### config.mk
export PLATFORM = ihp-sg13g2
export DESIGN_NAME = ram_arbiter
export DESIGN_NICKNAME = d
export VERILOG_FILES = /design/src/rtl/ram_arbiter.sv
export SDC_FILE = /design/constraint.sdc
export NUM_CORES = 1
export LEC_CHECK = 0
export ABC_AREA = 0
export BUFFER_PORTS_ARGS = -buffer_cell sg13g2_buf_2
export CORE_AREA = 18 18 81 84
export CTS_CLUSTER_SIZE = 6
export DETAILED_ROUTE_END_ITERATION = 7
export DIE_AREA = 0 0 99 102
export HOLD_SLACK_MARGIN = 0.12
export PLACE_DENSITY = 0.7
export SYNTH_ARGS = -nofsm -noshare
export SYNTH_HDL_FRONTEND = slang
export SYNTH_SLANG_ARGS = --single-unit
### constraint.sdc
create_clock -name clk -period 1.1 [get_ports clk]
set_clock_uncertainty 0.1 [all_clocks]
set_input_delay 0.055 -clock clk [delete_from_list [all_inputs] [get_ports clk]]
set_output_delay 0.055 -clock clk [all_outputs]
set_load 0.02 [all_outputs]
### src/rtl/ram_arbiter.sv
// Round-robin arbiter sharing one single-port RAM between two requesters,
// with a zero-fill sweep sequenced after reset and on clr_req.
module ram_arbiter #(
    parameter int ADDR_W         = 4,
    parameter int DATA_W         = 8,
    parameter int DEPTH          = 16,
    parameter bit CLEAR_ON_RESET = 1'b1
) (
    input  logic              clk,
    input  logic              rst_n,
    input  logic              clr_req,
    output logic              busy,

    input  logic              req0_valid,
    output logic              req0_ready,
    input  logic              req0_we,
    input  logic [ADDR_W-1:0] req0_addr,
    input  logic [DATA_W-1:0] req0_wdata,
    output logic              rsp0_valid,
    output logic [DATA_W-1:0] rsp0_rdata,

    input  logic              req1_valid,
    output logic              req1_ready,
    input  logic              req1_we,
    input  logic [ADDR_W-1:0] req1_addr,
    input  logic [DATA_W-1:0] req1_wdata,
    output logic              rsp1_valid,
    output logic [DATA_W-1:0] rsp1_rdata,

    output logic              ram_we,
    output logic [ADDR_W-1:0] ram_addr,
    output logic [DATA_W-1:0] ram_din,
    output logic              ram_rst,
    input  logic [DATA_W-1:0] ram_dout
);
    typedef enum logic {S_CLEAR, S_SERVE} state_t;

    localparam state_t              RST_STATE = CLEAR_ON_RESET ? S_CLEAR : S_SERVE;
    localparam logic [ADDR_W-1:0]   LAST_ADDR = ADDR_W'(DEPTH - 1);

    state_t            state_q;
    logic [ADDR_W-1:0] cnt_q;
    logic              prio_q;      // 1 = port 1 preferred on a tie
    logic              rsp0_q, rsp1_q;

    logic clearing, serving, gnt0, gnt1;

    // Outputs are gated by rst_n so they sit idle for the whole reset pulse,
    // even though the state register already holds the post-release state.
    always_comb begin
        clearing = rst_n && (state_q == S_CLEAR);
        serving  = rst_n && (state_q == S_SERVE) && !clr_req;
        gnt0     = serving && req0_valid && (!req1_valid || !prio_q);
        gnt1     = serving && req1_valid && (!req0_valid ||  prio_q);
    end

    always_comb begin
        ram_we   = 1'b0;
        ram_addr = '0;
        ram_din  = '0;
        if (clearing) begin
            ram_we   = 1'b1;
            ram_addr = cnt_q;
        end else if (gnt0) begin
            ram_we   = req0_we;
            ram_addr = req0_addr;
            ram_din  = req0_wdata;
        end else if (gnt1) begin
            ram_we   = req1_we;
            ram_addr = req1_addr;
            ram_din  = req1_wdata;
        end
    end

    assign busy       = clearing;
    assign req0_ready = gnt0;
    assign req1_ready = gnt1;
    assign rsp0_valid = rsp0_q;
    assign rsp1_valid = rsp1_q;
    assign rsp0_rdata = ram_dout;
    assign rsp1_rdata = ram_dout;
    assign ram_rst    = 1'b0;

    always_ff @(posedge clk or negedge rst_n) begin
        if (!rst_n) begin
            state_q <= RST_STATE;
            cnt_q   <= '0;
            prio_q  <= 1'b0;
            rsp0_q  <= 1'b0;
            rsp1_q  <= 1'b0;
        end else begin
            rsp0_q <= gnt0 && !req0_we;
            rsp1_q <= gnt1 && !req1_we;
            if (gnt0) prio_q <= 1'b1;
            if (gnt1) prio_q <= 1'b0;
            case (state_q)
                S_CLEAR: begin
                    if (cnt_q == LAST_ADDR) begin
                        cnt_q   <= '0;
                        state_q <= S_SERVE;
                    end else begin
                        cnt_q <= cnt_q + 1'b1;
                    end
                end
                default: begin
                    if (clr_req) state_q <= S_CLEAR;
                end
            endcase
        end
    end
endmodule

==> results of run 1 <==
cells in the mapped netlist (2+ instances only):
master    count
a21o_1        9
xor2_1        2
nor3_1        5
dfrbpq_1      8
or3_1         6
buf_2         2
nand2_1       6
buf_4         2
nor4_1       13
inv_1        16
and2_1        6
buf_1        18
nor2b_1       4
xnor2_1       2
registers in the layout, indices dropped and copies added (netlist names):
name,count
cnt_q,4
prio_q,1
rsp0_valid,1
rsp1_valid,1
state_q,1
worst max-delay path by stage:
stage                            from                   end  depth (start not counted)  slack, ns
finish              state_q$_DFF_PN0_                ram_we                          7      -0.10
global route        state_q$_DFF_PN0_                ram_we                          7      -0.21
CTS                 state_q$_DFF_PN0_            ram_din[6]                          7      -0.08
detailed placement  state_q$_DFF_PN0_           ram_addr[1]                          5      0.003
global placement    state_q$_DFF_PN0_           ram_addr[1]                          5       0.07
floorplan           state_q$_DFF_PN0_  rsp0_valid$_DFF_PN0_                          4       0.13
logic make-up (layout without fill, tap and decap cells):
family / after synthesis / after routing
xor gates and xnor gates: 4 / 4
AOI/OAI and AO/OA: 10 / 10
DFF: 8 / 8
buffers and inverters: 39 / 95
and+or+nand+nor: 45 / 45
other: 1 / 1
power groups by stage:
stage | logic, uW | clock network, uW | registers, uW
6_report | 713 | 111 | 607
4_1_cts | 644 | 114 | 609
2_1_floorplan | 345 | 0 | 605
3_5_place_dp | 475 | 0 | 615
3_3_place_gp | 464 | 0 | 608
5_1_grt | 760 | 127 | 617
layer usage:
metal / vias up / part of all wire
Metal2: 420 / 0.58
Metal5: - / 0
Metal1: 453 / -
Metal4: 0 / 0.039
Metal3: 31 / 0.38
repair_timing:
action                                  in CTS  in global routing
setup buffers                                6                  4
hold buffers                                11                  0
gates cloned                                 0                  0
endpoints found under the setup margin      14                 16
endpoints found under the hold margin       19                  0
pin swaps                                   14                  9
resized for setup                           25                 16
cell type report:
type / instances / area share
Sequential cell: 8 / 0.173
Clock buffer: 3 / 0.0120
Tie cell: 1 / 0.00321
Inverter: 17 / 0.0433
Timing Repair Buffer: 75 / 0.442
Multi-Input combinational cell: 59 / 0.327
metrics by stage:
stage / hold slack (ns) / instance area, um2 / setup TNS, ns / util
2_1_floorplan: 0.00778 / 1320 / 0 / -
3_3_place_gp: 0.0101 / 1640 / 0 / 0.408
3_5_place_dp: 0.0101 / 1640 / 0 / 0.408
4_1_cts: 0.192 / 2160 / -0.897 / 0.538
5_1_grt: 0.216 / 2260 / -2.40 / 0.565
6_report: 0.198 / 2260 / -1.12 / 0.565
worst max-delay path, delay by kind of cell (launching register included):
kind | cells | cell delay, ns
flops | 1 | 0.19
buf+inv | 4 | 0.34
simple gates | 3 | 0.35
==> impl_metrics.toml, run 1 <==
[pwr]
p_seq_frac = 0.424
ir_worst_vdd_mv = 3.94
switching_power_uw = 436
clkPwrFrac = 0.077
power.total_uw = 1430
p_int_uw = 994
leakage_uw = 0.135
switching_share = 0.305
p_per_area_nw_per_um2 = 632
p_comb_frac = 0.498

[timing]
period_share = 1.09
final-max-slew-violation-count = 0
fmax_ghz = 0.831
hold_viol_final = 0
rsz0062_at_grt = "yes"
slew-limit-headroom = 0.909
fanout_violations = 0
tightest_slew_ns = 0.229
fin_ws_ns = -0.104
min_period_ns = 1.20
setup_violations = 13

[global_route]
grt_use_total = 0.0571
grt_pass1_vias = 864
metal2_usage = 0.166
grt_use_metal3 = 0.0721
grt_pass1_wl_um = 6180
grt_overflow_total = 0
grt_max_degree = 9
use_metal4 = 0
busiest_layer = "Metal2"
antenna_found_initial = 0

[logic_synthesis]
synth.area.top_cells = "dfrbpq_1 30%, nor4_1 11%, buf_1 9.9%"
synth.top_cell.area_share = 0.298
seq_area_frac_synth = 0.298
synth_comb_area_leader = "simple AND/OR/NAND/NOR gates"
ys.warnings.count = 1
synthMuxAreaShare = 0
synth_flop_cell = "dfrbpq_1"
synthesis.nets = 146
synth.distinct_cells = 22
syn-instance-count = 107
synthSimpleGateAreaFrac = 0.349
yosysTopAreaCell = "dfrbpq_1"
ys_seq_elements = 8
avgSynthCellArea_um2 = 12.3
synth_area_um2 = 1320
synth_compound_area_frac = 0.0938
synth_xor_area_frac = 0.0441

[clocking]
clock-root-buffer = "buf_2"
clockBufferDepth = 2
htreeDepth = 1
clkTransAtPathRegs_ns = 0.05
cts.sinks = 8
cts_tree = "built"
cts-buffers-inserted = 3
clk_latency_ns = 0.15

[outcome]
violations = "negative setup slack"
status = "finished with violations"

[drt]
wl_per_cell_um = 27.4
finalWirelength_um = 4470
drt-vias-per-instance = 5.55
vias = 904
drt_iter0_drc = 50
metal3_length_um = 1700
wl_metal4_um = 174
drc = 0
ant_nets = 0
wl_metal2_um = 2600
dr.pass1.iters = 4

[setup_path]
slowest_delay_ns = 0.19
crit_fanout = 4
path_cells = "nand3b_1 > buf_2 > buf_1 > buf_8 > nor4_2 > or3_1 > buf_8"
end_kind = "output port"
slowest_stage = "dfrbpq_1"
critPathMostFrequentCell = "buf_8"
cp.required_ns = 0.94
reg2reg_slack_ns = 0.06
worstPathArrival_ns = 1.05
r2r-start = "state_q$_DFF_PN0_"
worstReg2RegEnd = "prio_q$_DFFE_PN0P_"
worstRegToRegCells = 6
worstSetupPathType = "flop to output port"
start_kind = "flop"

[placement]
port-buffer-count = 48
post-dp-hpwl_um = 3030
placed_cells = 141
gp_congestion = 0.462
preCtsSetupSlack_ns = 0.00322

[floorplanning]
std_cell_rows = 17
dieHeight_um = 102
core_um2 = 4010
die_area_um2 = 10100
start_util = 0.328
die_w_um = 99
ios = 74
taps = 0

[worst_hold_path]
hp-start = "cnt_q[0]$_DFFE_PN0N_"
holdPathEnd = "cnt_q[0]$_DFFE_PN0N_"
hold_depth = 1
hold_class = "flop to flop"

[layout]
layout.cells.non_filler = 163
multi_input_area_um2 = 740
mostFrequentLayoutCells = "42 x buf_2, 17 x buf_8, 16 x inv_1, 11 x dlygate4sd3_1, 9 x a21o_1"
drive_gt1_frac = 0.460
regArea_um2 = 392
n_fill_cell = 211
area.growth.synth_to_final_pct = 72.1
antennaDiodeCount = 0
final_common_cell = "buf_2"
nNetsFinal = 204

[run]
drv_cap = 0
No activity file was read; power rests on OpenSTA's default activity.
==> run 2: changes to the inputs <==
Settings changed: BUFFER_PORTS_ARGS -buffer_cell sg13g2_buf_2 to default, DONT_BUFFER_PORTS from default to 1, PLACE_DENSITY 0.7 to default, SETUP_SLACK_MARGIN from default to 0.3.
==> run 2 against run 1 <==
Effect of this change:
- the flow still finishes with violations (negative setup slack)
- via count is 24% lower
- setup slack improved by 0.078 ns
- sequential share of layout area increased by 4.4 points
- maximum frequency rose by 6.9%
- first-iteration DRC count shrank 38%
- final cell count is 26% lower
- die area is the same
- power decreased by 5.4%
- sequential cell count unchanged
- sequential power is 1% higher
- register-to-register slack better by 0.12 ns
- critical endpoint is now ram_din[4]
==> impl_metrics.toml, run 2 (synthesis results as in run 1) <==
[setup_path]
worstSetupPathType = "flop to output port"
cp.required_ns = 0.94
reg2reg_slack_ns = 0.18
start_kind = "flop"
worstPathArrival_ns = 0.97
slowest_stage = "dfrbpq_1"
crit_fanout = 8
path_cells = "and2_2 > buf_2 > nor4_2 > a21o_2"
end_kind = "output port"
r2r-start = "state_q$_DFF_PN0_"
slowest_delay_ns = 0.21
worstRegToRegCells = 5
worstReg2RegEnd = "prio_q$_DFFE_PN0P_"

[placement]
port-buffer-count = 0
gp_congestion = 0.619
post-dp-hpwl_um = 2630
preCtsSetupSlack_ns = 0.0314
placed_cells = 96

[clocking]
clkTransAtPathRegs_ns = 0.05
clockBufferDepth = 2
htreeDepth = 1
clock-root-buffer = "buf_2"
cts-buffers-inserted = 3
cts_tree = "built"
cts_hold_buf = 12
clk_latency_ns = 0.16
cts.sinks = 8

[global_route]
grt_pass1_vias = 732
grt_max_degree = 9
antenna_found_initial = 0
grt_overflow_total = 0
grt_use_total = 0.0543
grt_pass1_wl_um = 5760

[floorplanning]
die_w_um = 99
taps = 0
ios = 74
start_util = 0.328
dieHeight_um = 102
die_area_um2 = 10100
std_cell_rows = 17
core_um2 = 4010

[layout]
drive_gt1_frac = 0.397
nNetsFinal = 161
antennaDiodeCount = 0
area.growth.synth_to_final_pct = 37.8
mostFrequentLayoutCells = "16 x inv_1, 13 x nor4_2, 12 x dlygate4sd3_1, 9 x buf_2"
largest_register_ffs = 4
n_fill_cell = 237
layout.cells.non_filler = 121
top_register = "cnt_q"
final_common_cell = "inv_1"

[pwr]
clkPwrFrac = 0.096
p_int_uw = 921
p_comb_frac = 0.449
power.total_uw = 1350
switching_share = 0.319
switching_power_uw = 431
p_seq_frac = 0.455
p_per_area_nw_per_um2 = 746
ir_worst_vdd_mv = 3.18
leakage_uw = 0.152

[drt]
drt_iter0_drc = 31
ant_nets = 0
vias = 691
dr.pass1.iters = 2
wl_per_cell_um = 32.6
drt-vias-per-instance = 5.71
drc = 0
finalWirelength_um = 3940

[timing]
hold_viol_final = 0
hold_ws_ns = 0.104
min_period_ns = 1.13
rsz0062_at_grt = "yes"
setup_tns_ns = -0.219
setup_violations = 13
fmax_ghz = 0.888
tightest_slew_ns = 0.248
fanout_violations = 0
fin_ws_ns = -0.0259
period_share = 1.02
slew-limit-headroom = 0.901
final-max-slew-violation-count = 0

[worst_hold_path]
hold_depth = 3
holdPathEnd = "rsp0_valid$_DFF_PN0_"
hold_class = "primary input to flop"
hp-start = "req1_valid"

[run]
drv_cap = 0

[outcome]
status = "finished with violations"
violations = "negative setup slack"
==> run 2: cell types whose count changed in the layout (fill, tap and decap cells not counted), sizes merged <==
cell / before / now
buf: 67 / 24
dlygate4sd3: 11 / 12
==> run 2: cell type report <==
| type | instances | area, um2 | area share |
|---|---|---|---|
| repair buffers | 32 | 448 | 0.247 |
| flip-flops and latches | 8 | 394 | 0.217 |
| clock buffers | 4 | 34.5 | 0.0190 |
| inverters | 17 | 98.0 | 0.0541 |
| tie cells | 1 | 7.26 | 0.00400 |
| multi-input cells | 59 | 831 | 0.458 |
==> run 2: per-stage QoR <==
step / util / instance area [um2]
final: 0.452 / 1810
after global routing: 0.452 / 1810
after CTS: 0.429 / 1720
after detailed placement: 0.307 / 1230
after global placement: 0.307 / 1230
after floorplan: - / 1330
==> run 2: timing repair <==
item                       in CTS  in global routing
hold endpoints to repair       27                  1
setup buffers                   4                  5
pin swaps                      10                  8
resized for setup              40                  8
setup endpoints to repair      21                 23
==> run 2: power by group through the flow <==
stage | Sequential, uW | Clock (uW) | Combinational, uW
2_1_floorplan | 608 | 0 | 356
3_3_place_gp | 624 | 0 | 366
3_5_place_dp | 623 | 0 | 381
4_1_cts | 615 | 133 | 521
5_1_grt | 631 | 144 | 659
6_report | 616 | 130 | 607
==> run 2: worst max-delay path: cells and delay by family, from the launching register on <==
| family | cells | cell delay, ns |
|---|---|---|
| compound gates | 1 | 0.18 |
| buf+inv | 1 | 0.18 |
| flops | 1 | 0.21 |
| simple gates | 2 | 0.24 |
==> run 2: routing by layer <==
layer | wire length, um | track usage | share of wire | up-vias
Metal5 | 0 | 0 | 0 | -
Metal4 | 30 | 0 | 0.0076 | 0
Metal3 | 1830 | 0.0910 | 0.46 | 6
Metal2 | 2080 | 0.130 | 0.53 | 318
Metal1 | - | - | - | 367
==> run 2: how the worst max path moves through the flow <==
stage	from	to	slack, ns
6_report	prio_q$_DFFE_PN0P_	ram_din[4]	-0.03
5_1_grt	state_q$_DFF_PN0_	ram_addr[3]	-0.11
3_5_place_dp	state_q$_DFF_PN0_	ram_din[7]	0.03
2_1_floorplan	state_q$_DFF_PN0_	rsp0_valid$_DFF_PN0_	0.17
3_3_place_gp	state_q$_DFF_PN0_	ram_din[0]	0.08
4_1_cts	state_q$_DFF_PN0_	ram_addr[3]	-0.03
==> run 3: changes to the inputs <==
Settings changed: CELL_PAD_IN_SITES_DETAIL_PLACEMENT from default to 2, CELL_PAD_IN_SITES_GLOBAL_PLACEMENT from default to 2, CORE_AREA 18 18 81 84 to default, CORE_UTILIZATION from default to 31, DIE_AREA 0 0 99 102 to default, PLACE_DENSITY_LB_ADDON from default to 0.1, RECOVER_POWER from default to 25.
==> run 3 against run 2 <==
Effect of this change:
- the run still ends with negative setup slack unresolved
- sequential share of layout area decreased by 0.19 points
- wire length down 2.3%
- final cell count unchanged
- maximum frequency grew 0.92%
- sequential power decreased by 0.6%
- sequential cell count is the same
- critical endpoint is now ram_addr[0]
- largest cell class unchanged
- highest routed layer unchanged
==> impl_metrics.toml, run 3 (synthesis results as in run 1) <==
[outcome]
status = "finished with violations"
violations = "negative setup slack"

[setup_path]
cp.required_ns = 0.94
path_cells = "nand3b_1 > buf_4 > buf_8 > nor3_1 > or3_1"
worstRegToRegCells = 5
cp.buffers_inverters = 2
cp_top_family = "simple AND/OR/NAND/NOR gates"
worstPathArrival_ns = 0.96
start_kind = "flop"
slowest_delay_ns = 0.19
end_kind = "output port"
slowest_stage = "dfrbpq_2"
crit_cells = 5
crit_fanout = 7
worstSetupPathType = "flop to output port"

[drt]
ant_nets = 0
drc = 0
vias = 656
drt_iter0_drc = 22
drt-vias-per-instance = 5.42
metal3_length_um = 1810
dr.pass1.iters = 4
wl_metal2_um = 2040
dr.max_layer_used = "Metal4"
wl_per_cell_um = 31.8
finalWirelength_um = 3850
wl_metal4_um = 1

[timing]
final-max-slew-violation-count = 0
setup_violations = 3
hold_ws_ns = 0.122
fmax_ghz = 0.896
fanout_violations = 0
tightest_slew_ns = 0.207
min_period_ns = 1.12
rsz0062_at_grt = "yes"
fin_ws_ns = -0.0157
hold_viol_final = 0
period_share = 1.01
slew-limit-headroom = 0.917

[clocking]
clk_latency_ns = 0.15
clockBufferDepth = 2
clkTransAtPathRegs_ns = 0.05
cts-buffers-inserted = 3
htreeDepth = 1
cts.sinks = 8
clock-root-buffer = "buf_2"
cts_tree = "built"

[layout]
fin_util = 0.467
nNetsFinal = 161
mostFrequentLayoutCells = "16 x inv_1, 12 x nor4_2, 12 x dlygate4sd3_1, 9 x buf_2"
top_register = "cnt_q"
final_common_cell = "inv_1"
n_fill_cell = 244
drive_gt1_frac = 0.388
area.growth.synth_to_final_pct = 39.0
antennaDiodeCount = 0
largest_register_ffs = 4

[run]
drv_cap = 0

[pwr]
p_seq_frac = 0.470
switching_power_uw = 406
p_int_uw = 896
clkPwrFrac = 0.097
switching_share = 0.312
p_per_area_nw_per_um2 = 712
p_comb_frac = 0.433
leakage_uw = 0.143
ir_worst_vdd_mv = 17.0

[floorplanning]
core_um2 = 3920
die_area_um2 = 10000
ios = 74
taps = 0
die_w_um = 100
start_util = 0.336
dieHeight_um = 100
std_cell_rows = 16

[global_route]
grt_overflow_total = 0
grt_max_degree = 9
grt_use_total = 0.0546
grt_pass1_vias = 806
antenna_found_initial = 0
grt_pass1_wl_um = 5750

[placement]
post-dp-hpwl_um = 3010
gp_congestion = 0.518
port-buffer-count = 0

[worst_hold_path]
hold_depth = 4
hold_class = "primary input to flop"
## run 3: changes by cell type in the layout (fill, tap and decap cells not counted)
cell	previous run	this run
buf_16	0	1
buf_4	2	1
nor2b_1	2	1
nor2b_2	3	4
nor3_1	2	3
nor3_2	4	3
nor4_1	0	1
nor4_2	13	12
## run 3: power groups by stage
stage / clock, uW / combinational (uW) / sequential, uW
global route: 144 / 616 / 620
global placement: 0 / 377 / 624
finish: 127 / 564 / 612
CTS: 131 / 564 / 612
detailed placement: 0 / 389 / 625
floorplan: 0 / 356 / 608
## run 3: what timing repair did
action	4_1_cts	5_1_grt
setup endpoints to repair	21	22
pin swaps	12	6
setup buffers	7	1
endpoints found under the hold margin	27	0
hold buffers	12	0
gates resized for setup	44	3
## run 3: area by class of cell
type                       instances  area [um2]  area share
sequential                         8         394       0.215
tie                                1        7.26     0.00397
timing repair buffer              32         479       0.262
inverter                          17        98.0      0.0536
multi-input combinational         59         816       0.446
clock buffer                       4        34.5      0.0188
## run 3: routing by layer
| metal | up-vias | GRT usage |
|---|---|---|
| Metal5 | - | 0 |
| Metal4 | 0 | 0.000498 |
| Metal3 | 2 | 0.0919 |
| Metal2 | 287 | 0.130 |
| Metal1 | 367 | - |
## run 3: through the flow
step           cell area (um2)  std cells  setup TNS [ns]  worst slack (ns)  power (uW)
6_report                  1830        121         -0.0318           -0.0157        1300
5_1_grt                   1830        121           -1.06            -0.112        1380
4_1_cts                   1780        120         -0.0518           -0.0196        1310
3_5_place_dp              1240         97               0            0.0135        1010
3_3_place_gp              1240         97               0            0.0689        1000
2_1_floorplan             1330        107               0             0.172         964
## run 3: worst min-delay path, delay by kind of cell
kind          cells  cell delay [ns]
buf+inv           1             0.10
simple gates      3             0.20
## run 3: path summary, 6_finish.rpt
path                                           start                   end  slack (ns)
worst max-delay path               state_q$_DFF_PN0_           ram_addr[0]       -0.02
worst min-delay path                           rst_n  rsp1_valid$_DFF_PN0_        0.12
worst max register to register     state_q$_DFF_PN0_  rsp0_valid$_DFF_PN0_        0.15
worst min register to register  cnt_q[0]$_DFFE_PN0N_  cnt_q[0]$_DFFE_PN0N_        0.18
max in group asynchronous                      rst_n  cnt_q[0]$_DFFE_PN0N_        0.44
min in group asynchronous                      rst_n    prio_q$_DFFE_PN0P_        0.44
